`src/rtl/mod_issue_pkg.sv`:
```
// Shared defaults and helpers for the mod_issue operand queue and modulus unit.
package mod_issue_pkg;

  localparam int DATAWIDTH_DEF = 16;
  localparam int DEPTH_DEF     = 4;
  localparam logic [7:0] DZ_SAT = 8'd255;

  // Number of bits needed to index 'value' entries.
  function automatic int clog2(input int value);
    int result;
    result = 0;
    while ((32'sd1 <<< result) < value) begin
      result = result + 1;
    end
    return result;
  endfunction

endpackage

```
`src/rtl/mod_issue_mod.sv`:
```
// Purely combinational unsigned remainder; the caller guarantees a nonzero divisor.
module mod_issue_mod
  import mod_issue_pkg::*;
#(
  parameter int DATAWIDTH = DATAWIDTH_DEF
) (
  input  logic [DATAWIDTH-1:0] dividend_i,
  input  logic [DATAWIDTH-1:0] divisor_i,
  output logic [DATAWIDTH-1:0] remainder_o
);

  assign remainder_o = dividend_i % divisor_i;

endmodule

```
`src/rtl/mod_issue.sv`:
```
// Operand FIFO feeding a remainder unit, with a registered result stage and a
// saturating divide-by-zero delivery counter.
module mod_issue
  import mod_issue_pkg::*;
#(
  parameter int DATAWIDTH = DATAWIDTH_DEF,
  parameter int DEPTH     = DEPTH_DEF
) (
  input  logic                  Clk,
  input  logic                  Rst,
  input  logic                  in_valid,
  output logic                  in_ready,
  input  logic [DATAWIDTH-1:0]  in_a,
  input  logic [DATAWIDTH-1:0]  in_b,
  output logic                  out_valid,
  input  logic                  out_ready,
  output logic [DATAWIDTH-1:0]  out_rem,
  output logic                  out_dz,
  output logic [clog2(DEPTH):0] count,
  output logic [7:0]            dz_total
);

  localparam int PW = clog2(DEPTH);
  localparam logic [PW:0]          DEPTH_C  = (PW+1)'(DEPTH);
  localparam logic [PW:0]          CNT_ONE  = (PW+1)'(1);
  localparam logic [PW-1:0]        PTR_ONE  = PW'(1);
  localparam logic [DATAWIDTH-1:0] DATA_ONE = DATAWIDTH'(1);
  localparam logic [DATAWIDTH-1:0] DATA_ZERO = DATAWIDTH'(0);

  logic [DATAWIDTH-1:0] a_mem_q [DEPTH];
  logic [DATAWIDTH-1:0] b_mem_q [DEPTH];

  logic [PW-1:0]        wr_ptr_q, wr_ptr_d;
  logic [PW-1:0]        rd_ptr_q, rd_ptr_d;
  logic [PW:0]          count_q, count_d;
  logic                 out_valid_q, out_valid_d;
  logic [DATAWIDTH-1:0] out_rem_q, out_rem_d;
  logic                 out_dz_q, out_dz_d;
  logic [7:0]           dz_total_q, dz_total_d;

  logic                 push_s;
  logic                 pop_s;
  logic [DATAWIDTH-1:0] head_a_s;
  logic [DATAWIDTH-1:0] head_b_s;
  logic                 head_dz_s;
  logic [DATAWIDTH-1:0] div_b_s;
  logic [DATAWIDTH-1:0] mod_rem_s;
  logic [DATAWIDTH-1:0] head_rem_s;

  assign in_ready  = (count_q < DEPTH_C);
  assign push_s    = in_valid && in_ready;
  assign pop_s     = (count_q != '0) && (!out_valid_q || out_ready);

  assign head_a_s  = a_mem_q[rd_ptr_q];
  assign head_b_s  = b_mem_q[rd_ptr_q];
  assign head_dz_s = (head_b_s == DATA_ZERO);
  // A zero divisor is replaced by one so the divider never sees it; the result is muxed below.
  assign div_b_s    = head_dz_s ? DATA_ONE : head_b_s;
  assign head_rem_s = head_dz_s ? head_a_s : mod_rem_s;

  mod_issue_mod #(
    .DATAWIDTH (DATAWIDTH)
  ) u_mod (
    .dividend_i  (head_a_s),
    .divisor_i   (div_b_s),
    .remainder_o (mod_rem_s)
  );

  // Queue storage write port; contents are don't-care until pointed at.
  always_ff @(posedge Clk) begin
    if (push_s) begin
      a_mem_q[wr_ptr_q] <= in_a;
      b_mem_q[wr_ptr_q] <= in_b;
    end
  end

  // Next-state for pointers, occupancy, result register and dz counter.
  always_comb begin
    wr_ptr_d    = wr_ptr_q;
    rd_ptr_d    = rd_ptr_q;
    count_d     = count_q;
    out_valid_d = out_valid_q;
    out_rem_d   = out_rem_q;
    out_dz_d    = out_dz_q;
    dz_total_d  = dz_total_q;

    if (push_s) begin
      wr_ptr_d = wr_ptr_q + PTR_ONE;
    end else begin
      wr_ptr_d = wr_ptr_q;
    end

    if (pop_s) begin
      rd_ptr_d = rd_ptr_q + PTR_ONE;
    end else begin
      rd_ptr_d = rd_ptr_q;
    end

    case ({push_s, pop_s})
      2'b10:   count_d = count_q + CNT_ONE;
      2'b01:   count_d = count_q - CNT_ONE;
      default: count_d = count_q;
    endcase

    if (pop_s) begin
      out_valid_d = 1'b1;
      out_rem_d   = head_rem_s;
      out_dz_d    = head_dz_s;
    end else if (out_ready) begin
      out_valid_d = 1'b0;
    end else begin
      out_valid_d = out_valid_q;
    end

    if (out_valid_q && out_ready && out_dz_q && (dz_total_q != DZ_SAT)) begin
      dz_total_d = dz_total_q + 8'd1;
    end else begin
      dz_total_d = dz_total_q;
    end
  end

  // State registers with asynchronous active-low reset.
  always_ff @(posedge Clk or negedge Rst) begin
    if (!Rst) begin
      wr_ptr_q    <= '0;
      rd_ptr_q    <= '0;
      count_q     <= '0;
      out_valid_q <= 1'b0;
      out_rem_q   <= '0;
      out_dz_q    <= 1'b0;
      dz_total_q  <= 8'd0;
    end else begin
      wr_ptr_q    <= wr_ptr_d;
      rd_ptr_q    <= rd_ptr_d;
      count_q     <= count_d;
      out_valid_q <= out_valid_d;
      out_rem_q   <= out_rem_d;
      out_dz_q    <= out_dz_d;
      dz_total_q  <= dz_total_d;
    end
  end

  assign out_valid = out_valid_q;
  assign out_rem   = out_rem_q;
  assign out_dz    = out_dz_q;
  assign count     = count_q;
  assign dz_total  = dz_total_q;

endmodule

```
`config.mk`:
```
export PLATFORM = asap7
export DESIGN_NAME = mod_issue
export DESIGN_NICKNAME = d
export VERILOG_FILES = /design/src/rtl/mod_issue_pkg.sv /design/src/rtl/mod_issue_mod.sv /design/src/rtl/mod_issue.sv
export SDC_FILE = /design/constraint.sdc
export NUM_CORES = 1
export LEC_CHECK = 0
export ABC_CLOCK_PERIOD_IN_PS = 9310
export BUFFER_PORTS_ARGS = -buffer_cell BUFx2_ASAP7_75t_R
export CORE_MARGIN = 0.75
export CORE_UTILIZATION = 29
export CORNER = TC
export DETAILED_ROUTE_END_ITERATION = 10
export PLACE_DENSITY_LB_ADDON = 0.05
export SLEW_MARGIN = 20
export SYNTH_ARGS = -nofsm -noshare
export SYNTH_HDL_FRONTEND = slang
export SYNTH_SLANG_ARGS = --single-unit
```
`constraint.sdc`:
```
# times in ps, capacitances in fF
create_clock -name Clk -period 9310 [get_ports Clk]
set_clock_uncertainty 5 [all_clocks]
set_input_delay 465.5 -clock Clk [delete_from_list [all_inputs] [get_ports Clk]]
set_output_delay 465.5 -clock Clk [all_outputs]
set_load 1 [all_outputs]
```
# ---- Word level (Yosys, flattened, before mapping)
# Memory sizes are Yosys's and may differ from the RTL's.
# Cells that the tools add are included.
dict set report totals {
  mem_bits_rw 128
  regBits 33
  inputBits 36
  rom_bits 0
  latch_bits 0
  out_inout_bits 30
  memories 2
}
dict set report op_classes {
  n_addsub 5
  shift 0
  mul 0
  n_reduce_logical 11
  bitwise 0
  muxes 7
  order_cmp 1
  eq_ne 3
  div 1
}
# memory depth word_bits rd rd_ports_with_merged_regs write_ports line
set mem_list {}
lappend mem_list {a_mem_q 4 16 1 0 1 mod_issue.sv:30} ;# logic [DATAWIDTH-1:0] a_mem_q [DEPTH];
lappend mem_list {b_mem_q 4 16 1 0 1 mod_issue.sv:31} ;# logic [DATAWIDTH-1:0] b_mem_q [DEPTH];
# op n
set op_table {}
lappend op_table {{$mux W16} 2}
lappend op_table {{$logic_not A16 Y1} 1}
lappend op_table {{$mod A16 B16 Y16} 1}
lappend op_table {{$add A8 B1 Y8 const B} 1}
lappend op_table {{$ne A8 B8 Y1 const B} 1}
lappend op_table {{$pmux W3 S2} 1}
lappend op_table {{$logic_and A1 B1 Y1} 5}
lappend op_table {{$add A2 B1 Y2 const B} 2}
lappend op_table {{$mux W1} 4}
lappend op_table {{$reduce_bool A2 Y1} 2}
lappend op_table {{$add A3 B1 Y3 const B} 1}
lappend op_table {{$lt A3 B3 Y1 const B} 1}
lappend op_table {{$reduce_bool A3 Y1} 1}
lappend op_table {{$sub A3 B1 Y3 const B} 1}
lappend op_table {{$eq A2 B1 Y1 const B} 1}
lappend op_table {{$eq A2 B2 Y1 const B} 1}
lappend op_table {{$logic_not A1 Y1} 1}
lappend op_table {{$logic_or A1 B1 Y1} 1}

# ---- Depth between registers and ports, before layout
# Gate-level depths: netlist of the first run.
dict set report depth {
  word_depth 5
  ltp_mapped 117
  mapped_depth_nobuf 99
}

# ---- By module
# From an unflattened synthesis of the first run, not the netlist that was laid out.
dict set report unflattened {
  hier_cells 2581
  area_unflattened_um2 306.632
}
# mod n_inst area_per_inst_um2 cells_each
set by_module_without_submodules {}
lappend by_module_without_submodules {mod_issue_mod 1 196.845 1728}
lappend by_module_without_submodules {mod_issue 1 109.787 853}

# ---- Least setup slack after synthesis of the first run
# No wires, ideal clock.
dict set report synth_path {
  path_type {reg-to-reg}
  start {reg rd_ptr_q[0]}
  end {reg out_rem_q[14], in the netlist out_rem[14]}
  stages_incl_launch_ff 114
  slack_ps 5642.6
  period_less_slack_ps 3667.4
  required_time_ps 9286.1
  t_arrival_ps 3643.4
  setup_ps 18.9
  path_cell_list {DFFASRHQNx1 > BUFx6f > BUFx12f > AND2x2 > AO211x2 > AND4x1 > AND5x1 > AO21x2 > BUFx3 > BUFx2 > BUFx2 > BUFx2 > NAND2x1 > FAx1 > INVx1 > AO21x1 > AND4x1 > OA211x2 > [... 78 more ...] > AO32x1 > OA22x2 > AO211x2 > AO31x2 > AOI21x1 > AOI211x1 > OA21x2 > XNOR2x2 > FAx1 > OA21x2 > OA31x2 > AOI221x1 > AO221x2 > OAI21x1 > AO221x2 > BUFx6f > AND4x1 > AO211x2}
}
dict set report synth_between {
  elab_chain_cells 5
  word_cells_on_any_way 6
  classes_between {div: 1; mux: 2; reduce/logical: 1; memory: 2}
}
# element line
set synth_rtl {}
lappend synth_rtl {{start, declared} mod_issue.sv:34} ;# logic [PW-1:0] rd_ptr_q, rd_ptr_d;
lappend synth_rtl {{start signal, assigned} mod_issue.sv:134} ;# rd_ptr_q <= rd_ptr_d;
lappend synth_rtl {{$mem_v2 Z4 W16} --}
lappend synth_rtl {{$logic_not A16 Y1} mod_issue.sv:56} ;# assign head_dz_s = (head_b_s == DATA_ZERO);
lappend synth_rtl {{$mux W16} mod_issue.sv:58} ;# assign div_b_s = head_dz_s ? DATA_ONE : head_b_s;
lappend synth_rtl {{$mod A16 B16 Y16} mod_issue_mod.sv:12} ;# assign remainder_o = dividend_i % divisor_i;
lappend synth_rtl {{$mux W16 *} mod_issue.sv:59} ;# assign head_rem_s = head_dz_s ? head_a_s : mod_rem_s;
lappend synth_rtl {{end signal, assigned} mod_issue.sv:137} ;# out_rem_q <= out_rem_d;
lappend synth_rtl {{end, declared} mod_issue.sv:37} ;# logic [DATAWIDTH-1:0] out_rem_q, out_rem_d;
# Every way passes the cells marked *; elsewhere a longest branch is shown, timed or not.
# A chain may end at the register's enable or synchronous reset.

# ---- Worst setup path in the final report of the first run
dict set report layout_path {
  start {reg rd_ptr_q[0]}
  end {reg out_rem_q[0], in the netlist out_rem[0]}
}
# The elaborated chain is that of the path after synthesis.

==> run_results.csv, run 1 <==
group,metric,value,unit
setup_path,max_stage_delay,160,ps
clock_network,clockBufferDepth,2,
logic_synthesis,synth_top_area_cell,"DFFHQNx1",
routing,vias_per_cell,9.164,
routing,drt-m2-wl,5.048,mm
routing,antenna_left,0,
logic_synthesis,synthTopCellsByArea,"DFFHQNx1, XNOR2x2, AO21x1",
die,core,1181,sq um
logic_synthesis,ys_types,56,
logic_synthesis,postSynthAreaPerCell,0.1198,sq um
setup_path,path_max_fanout,96,
sta,hold_viol_final,0,
place,placed_area,346.7,sq um
final_layout,nets,2875,
routing,m3_length,5.777,mm
die,die_h,36.00,um
logic_synthesis,synthMostInstantiatedCell,"AO21x1",
clock_network,cts_made_buffers,17,
global_route,track_usage,10.35,%
run_status,status,"finished clean",
logic_synthesis,synth_top_area_share,10.81,%
routing,firstDrtPassIters,4,
clock_network,cts.repair_timing.setup_buffer_count,0,
global_route,grt_start_max_net_pins,97,
logic_synthesis,async_flop_share,20.50,%
sta,grt_setup_unrepaired,"false",
logic_synthesis,synthFlopType,"DFFHQNx1",
sta,fmax,219.8,MHz
setup_path,cp_slowest_cell,"INVx3",
final_layout,nFillCells,5559,
setup_path,crit_type,"flip-flop to flip-flop",
logic_synthesis,synth_top_cells_by_count,"AO21x1, NAND2x1, NOR2x1",
final_layout,diodes,0,
global_route,grt_pass1_wl,16.32,mm
sta,fin_tns_setup,0,ps
final_layout,areaGrowthSynthToFinish,3.535,%
final_layout,final_util,30.26,%
clock_network,cts_resized,0,
die,start_util,29.23,%
clock_network,clkTransAtPathRegs,15,ps
setup_path,required,9361,ps
final_layout,final_layout_size_suffix_gt1_share,33.38,%
clock_network,cts-root-buf,"BUFx8",
place,dp_hpwl,8.606,mm
sta,period_share,48.86,%
flow_run,maxCapViolations,0,
sta,worstMarginPinSlew,263.1,ps
clock_network,hold_buffers,0,
routing,wl,11.62,mm
setup_path,start_kind,"flip-flop",
setup_path,cp-end-kind,"flip-flop",
global_route,overflow,0,
logic_synthesis,yosys_warnings,1,
sta,setup_viol,0,
clock_network,insertion_delay,85,ps
min_path,worst_hold_path_type,"flip-flop to flip-flop",
logic_synthesis,ys_ff_latch,161,
final_layout,postLayoutCellArea,357.5,sq um
die,rows,127,
die,die-area,1296,sq um
die,die_w,36.00,um
clock_network,cts_htree_levels,4,
routing,drc,0,
clock_network,clkSinkCount,161,
place,gp_congestion,0.5792,
place,io_buffers,65,
logic_synthesis,synth_cells,2881,
logic_synthesis,yosysSeqAreaShare,14.43,%
setup_path,worstPathArrival,4600,ps
logic_synthesis,netlist_area,345.3,sq um
sta,slew_viol_final,0,
global_route,grt_pass1_vias,25000,
clock_network,cts_tree,"done",
routing,wire_per_inst,3.675,um
routing,wl_m4,594,um
die,io-pin-count,66,
routing,routed-via-count,28970,
sta,slew_headroom,17.77,%
routing,dr.first_iter.drc_count,664,
sta,post-route-min-period,4549,ps
state kept, by name, summed over array words and instances, names as in the netlist, 2 cells and up:
signal    cells
out_rem      16
dz_total      8
wr_ptr_q      2
b_mem_q      64
rd_ptr_q      2
count         3
a_mem_q      64
metrics by stage:
stage,std cells,worst slack [ps],hold slack [ps]
global placement,3126,4936,58.98
finish,3161,4761,60.00
CTS,3157,4878,59.08
detailed placement,3126,4878,57.92
floorplan,2913,5643,55.79
global route,3161,4649,62.30
final cells by class:
type / instances / area (sq um) / area share (%)
multi-input combinational: 2391 / 273.2 / 76.43
sequential: 161 / 49.83 / 13.94
tap: 318 / 9.273 / 2.594
timing repair buffer: 95 / 8.413 / 2.353
clock buffer: 22 / 6.940 / 1.942
inverter: 132 / 5.832 / 1.632
clock inverter: 9 / 2.508 / 0.7016
tie: 33 / 1.443 / 0.4038
final timing paths:
check / from / endpoint / slack [ps] / cells after the start
hold / removal: out_rem[3] / out_rem[3] / 60 / 1
min in group asynchronous: Rst / wr_ptr_q[1] / 403 / 1
setup reg to reg: rd_ptr_q[0] / out_rem[0] / 4761 / 102
setup / recovery: rd_ptr_q[0] / out_rem[0] / 4761 / 102
max in group asynchronous: Rst / dz_total[3] / 8852 / 1
hold reg to reg: out_rem[3] / out_rem[3] / 60 / 1
placed cells by master, fill, tap and decap left out, types with 20 or more instances in the layout:
cell and count:
TIEHIx1 33, BUFx16f 20, AND5x1 26, DFFASRHQNx1 33, AOI221x1 25, XOR2x2 21
XNOR2x2 162, OA21x2 107, AOI21x1 61, OA211x2 101, BUFx3 24, OR2x2 70
MAJx2 34, NAND3x1 27, OR5x1 26, OA31x2 31, INVx1 129, AND3x1 130
NAND2x1 196, AND2x2 177, AND4x1 90, AOI211x1 80, AO221x1 42, AO211x2 54
OR4x1 70, OR3x1 134, AO32x1 43, OAI21x1 72, BUFx2 65, AO21x1 290
DFFHQNx1 128, NOR2x1 195
layer usage:
layer	global-route usage [%]	up-vias	part of all wire, %
M7	0	-	0
M6	0	0	0
M5	1.406	2	1.7
M4	1.289	153	5.1
M3	21.69	1417	50
M2	25.39	16840	43
M1	-	10560	-
cells by family (layout without fill, tap and decap cells):
family                     Yosys count  in the layout  share of synthesized area (%)
and+or+nand+nor                   1171           1171                          31.90
AOI/OAI and AO/OA                  986            986                          36.51
buffers and inverters              328            258                          6.419
xor gates and xnor gates           192            192                          8.957
DFF                                161            161                          14.43
adders and majority gates           42             42                          1.765
other                                1             33                        0.01267
critical path: cells and delay by family (launching register included):
family          cells  cell delay, ps
buf+inv            10             419
flops               1              59
xor+xnor           11             410
compound gates     44            1801
simple gates       27            1287
fa+ha+maj          10             374
Power of run 1 is not shown: default switching activity piles up to over one toggle a cycle in this logic, so the estimate is an artifact.
==> inputs of run 2 (changes only) <==
Settings changed: ABC_CLOCK_PERIOD_IN_PS 9310 to 3770.
Clock period 9310 ps to 3770 ps, I/O delays scaled along.
==> run 2 against run 1 <==
Wire length up 0.37%; critical path depth up 2; hold slack worse by 1.4 ps; non-clock buffer count up 78; utilization up 0.59 points; critical endpoint is now out_rem[1].
==> run_results.csv, run 2 (synthesis gave the netlist of run 1 again) <==
group,metric,value,unit
routing,wl,11.66,mm
sta,post-route-min-period,3667,ps
routing,vias_per_cell,9.018,
clock_network,cts_htree_levels,4,
min_path,worst_hold_path_type,"flip-flop to flip-flop",
place,placed_area,351.9,sq um
flow_run,maxCapViolations,0,
clock_network,clockBufferDepth,2,
final_layout,postLayoutCellArea,364.4,sq um
clock_network,cts-root-buf,"BUFx8",
setup_path,path_max_fanout,70,
clock_network,hold_buffers,0,
routing,routed-via-count,29250,
die,start_util,29.23,%
routing,wl_m4,688,um
final_layout,diodes,0,
sta,slew_headroom,23.62,%
routing,drt-m2-wl,5.041,mm
final_layout,nets,2956,
routing,drc,0,
setup_path,required,3819,ps
die,rows,127,
clock_network,insertion_delay,91,ps
place,io_buffers,65,
setup_path,crit_type,"flip-flop to flip-flop",
sta,setup_viol,0,
routing,firstDrtPassIters,4,
final_layout,nFillCells,5638,
die,core,1181,sq um
final_layout,final_layout_size_suffix_gt1_share,35.32,%
die,die-area,1296,sq um
global_route,grt_pass1_wl,16.36,mm
sta,hold_viol_final,0,
global_route,m4_usage,1.853,%
die,die_w,36.00,um
clock_network,clkTransAtPathRegs,14,ps
final_layout,final_util,30.85,%
setup_path,cp-end-kind,"flip-flop",
global_route,overflow,0,
final_layout,final_cell_mix,"AO21x1, NAND2x1, NOR2x1",
final_layout,areaGrowthSynthToFinish,5.558,%
routing,wire_per_inst,3.595,um
global_route,track_usage,10.34,%
run_status,status,"finished clean",
routing,m3_length,5.726,mm
clock_network,cts_made_buffers,17,
routing,antenna_left,0,
global_route,grt_use_m3,21.53,%
die,io-pin-count,66,
die,die_h,36.00,um
clock_network,clkSinkCount,161,
global_route,grt_pass1_vias,25340,
routing,dr.first_iter.drc_count,662,
sta,fmax,272.7,MHz
global_route,globalRoutem2Util,25.05,%
sta,worstMarginPinSlew,244.4,ps
sta,period_share,97.26,%
setup_path,max_stage_delay,69,ps
setup_path,cpMostUsedCell,"FAx1",
place,gp_congestion,0.5652,
global_route,grt_start_max_net_pins,71,
final_layout,final_common_cell,"AO21x1",
clock_network,cts_tree,"done",
sta,slew_viol_final,0,
setup_path,worstPathArrival,3715,ps
final_layout,regArea,49.83,sq um
setup_path,start_kind,"flip-flop",
sta,whs,58.56,ps
place,dp_hpwl,8.699,mm
final_layout,multi_input_area,273.7,sq um
setup_path,cp_slowest_cell,"DFFASRHQNx1",
global_route,gr-max-usage-layer,"M2",
-- run 2: final cells by class --
cell class,instances,area share [%]
multi-input combinational,2394,75.09
sequential,161,13.67
timing repair buffer,173,4.397
tap,318,2.544
inverter,132,1.600
clock buffer,20,1.540
clock inverter,12,0.7601
tie,33,0.3961
-- run 2: metal layers --
| layer | share of wire (%) | vias to the layer above |
|---|---|---|
| M1 | - | 10730 |
| M2 | 43 | 16970 |
| M3 | 49 | 1389 |
| M4 | 5.9 | 158 |
| M5 | 1.7 | 0 |
| M6 | 0 | 0 |
| M7 | 0 | - |
-- run 2: final timing paths --
| kind | startpoint | to | slack [ps] | depth (start not counted) |
|---|---|---|---|---|
| max in group asynchronous | Rst | dz_total[3] | 3589 | 1 |
| hold reg to reg | out_rem[0] | out_rem[0] | 59 | 1 |
| hold / removal | out_rem[0] | out_rem[0] | 59 | 1 |
| min in group asynchronous | Rst | wr_ptr_q[1] | 124 | 1 |
| setup reg to reg | rd_ptr_q[0] | out_rem[1] | 103 | 104 |
| setup / recovery | rd_ptr_q[0] | out_rem[1] | 103 | 104 |
-- run 2: stage by stage --
| stage | cells | worst slack [ps] | setup TNS [ps] |
|---|---|---|---|
| CTS | 3216 | 30.69 | 0 |
| detailed placement | 3182 | -49.31 | -559.1 |
| finish | 3243 | 103.4 | 0 |
| global route | 3243 | -0.8162 | -0.8162 |
| global placement | 3182 | -11.26 | -26.37 |
| floorplan | 2913 | 102.6 | 0 |
-- run 2: worst max-delay path, delay by kind of cell, from the launching register on --
family | cells | cell delay (ps)
adders and majority gates | 9 | 298
xor gates and xnor gates | 7 | 255
AOI/OAI and AO/OA | 46 | 1508
buffers and inverters | 11 | 278
DFF | 1 | 69
and+or+nand+nor | 31 | 1148
-- run 2: repair_timing --
item                       CTS  global route
resized for setup            2             4
pin swaps                    2            10
setup buffers                1            19
setup endpoints to repair   16            16
cloned                       1             2
Power of run 2 is left out for the same reason.
==> inputs of run 3 (changes only) <==
Settings changed: BUFFER_PORTS_ARGS -buffer_cell BUFx2_ASAP7_75t_R to -buffer_cell BUFx4_ASAP7_75t_R.
==> run 3 against run 2 <==
Via count increased by 0.12%; cell count increased by 0.71%; flip-flop and latch count unchanged; critical path depth increased by 2; utilization increased by 0.42 points; die area unchanged; design area increased by 1.3%; non-clock buffer count increased by 23; critical endpoint is now out_rem[14].
==> run_results.csv, run 3 (synthesis gave the netlist of run 1 again) <==
group,metric,value,unit
clock_network,insertion_delay,88,ps
sta,setup_slack,117.2,ps
final_layout,nets,2979,
clock_network,hold_buffers,0,
clock_network,clkTransAtPathRegs,15,ps
clock_network,clkSinkCount,161,
setup_path,worstPathArrival,3710,ps
setup_path,endpoint,"out_rem[14]",
sta,whs,58.55,ps
sta,setup_viol,0,
place,gp_congestion,0.5838,
routing,routed-via-count,29280,
setup_path,max_stage_delay,75,ps
routing,drc,0,
place,io_buffers,65,
sta,fmax,273.8,MHz
final_layout,final_layout_size_suffix_gt1_share,35.89,%
routing,wl,11.56,mm
routing,wire_per_inst,3.541,um
final_layout,final_common_cell,"AO21x1",
sta,hold_viol_final,0,
final_layout,diodes,0,
clock_network,clockBufferDepth,2,
clock_network,cts_htree_levels,4,
final_layout,areaGrowthSynthToFinish,6.981,%
die,die-area,1296,sq um
global_route,grt_start_max_net_pins,67,
setup_path,start_kind,"flip-flop",
setup_path,r2r_start,"rd_ptr_q[0]",
sta,post-route-min-period,3653,ps
clock_network,cts_tree,"done",
die,rows,127,
setup_path,crit_start,"rd_ptr_q[0]",
setup_path,r2r_slack,117,ps
routing,drt-m2-wl,5.100,mm
place,dp_hpwl,8.705,mm
global_route,track_usage,10.27,%
setup_path,reg2regPathDepth,106,
setup_path,crit_type,"flip-flop to flip-flop",
final_layout,postLayoutCellArea,369.4,sq um
die,start_util,29.23,%
setup_path,cp_top_family,"compound AO/OA/AOI/OAI gates",
sta,period_share,96.89,%
die,io-pin-count,66,
routing,firstDrtPassIters,4,
flow_run,maxCapViolations,0,
clock_network,cts-root-buf,"BUFx8",
routing,antenna_left,0,
global_route,overflow,0,
final_layout,final_util,31.27,%
min_path,worst_hold_path_type,"flip-flop to flip-flop",
routing,dr.first_iter.drc_count,593,
setup_path,cp.depth,106,
setup_path,reg2reg_to,"out_rem[14]",
run_status,status,"finished clean",
routing,vias_per_cell,8.965,
sta,worstMarginPinSlew,240.8,ps
setup_path,cp-end-kind,"flip-flop",
routing,m3_length,5.609,mm
setup_path,crit_buf_inv,13,
clock_network,cts_made_buffers,17,
sta,slew_viol_final,0,
routing,wl_m4,636,um
setup_path,cp_slowest_cell,"DFFASRHQNx1",
die,die_w,36.00,um
die,core,1181,sq um
sta,slew_headroom,24.75,%
place,dp_slack,-93.53,ps
setup_path,path_max_fanout,66,
place,placed_area,355.3,sq um
die,die_h,36.00,um
setup_path,required,3827,ps
global_route,grt_pass1_wl,16.25,mm
global_route,grt_pass1_vias,25270,
final_layout,final_cell_mix,"AO21x1, NAND2x1, NOR2x1",
[run 3: changes by cell type in the layout (fill, tap and decap cells not counted), moves of 4 or more]
cell	change
AND2x2	-4
AND2x4	+4
BUFx3	+20
BUFx4	+65
BUFx2	-66
BUFx6f	+6
[run 3: area by class of cell]
| type | instances | area (sq um) |
|---|---|---|
| clock buffer | 18 | 5.424 |
| sequential | 161 | 49.83 |
| multi-input combinational | 2394 | 274.0 |
| clock inverter | 14 | 3.732 |
| tap | 318 | 9.273 |
| tie | 33 | 1.443 |
| inverter | 132 | 5.832 |
| timing repair buffer | 196 | 19.84 |
| fill | 5592 | 812.0 |
[run 3: through the flow]
step                      cells  setup TNS, ps
after floorplan            2913              0
after global placement     3197         -481.0
after detailed placement   3197          -1257
after CTS                  3232              0
after global routing       3266        -0.1568
final                      3266              0
[run 3: routing by layer]
metal	vias up	GRT usage (%)	share of wire [%]
M7	-	0	0.052
M5	2	1.400	1.8
M3	1373	21.03	49
M6	2	0	0
M4	156	1.451	5.5
M1	10770	-	-
M2	16980	25.63	44
[run 3: worst min-delay path by stage]
stage / from / to / cells after the start
finish: out_rem[0] / out_rem[0] / 1
global route: out_rem[0] / out_rem[0] / 1
CTS: out_rem[0] / out_rem[0] / 1
detailed placement: out_rem[0] / out_rem[0] / 1
global placement: out_rem[0] / out_rem[0] / 1
floorplan: out_rem[3] / out_rem[3] / 1
[run 3: timing repair]
action                     4_1_cts  5_1_grt
resized for setup                2        9
setup buffers                    2       28
setup endpoints to repair       16       16
gates cloned                     1        2
pin swaps                        4       18
Power of run 3 is left out for the same reason.
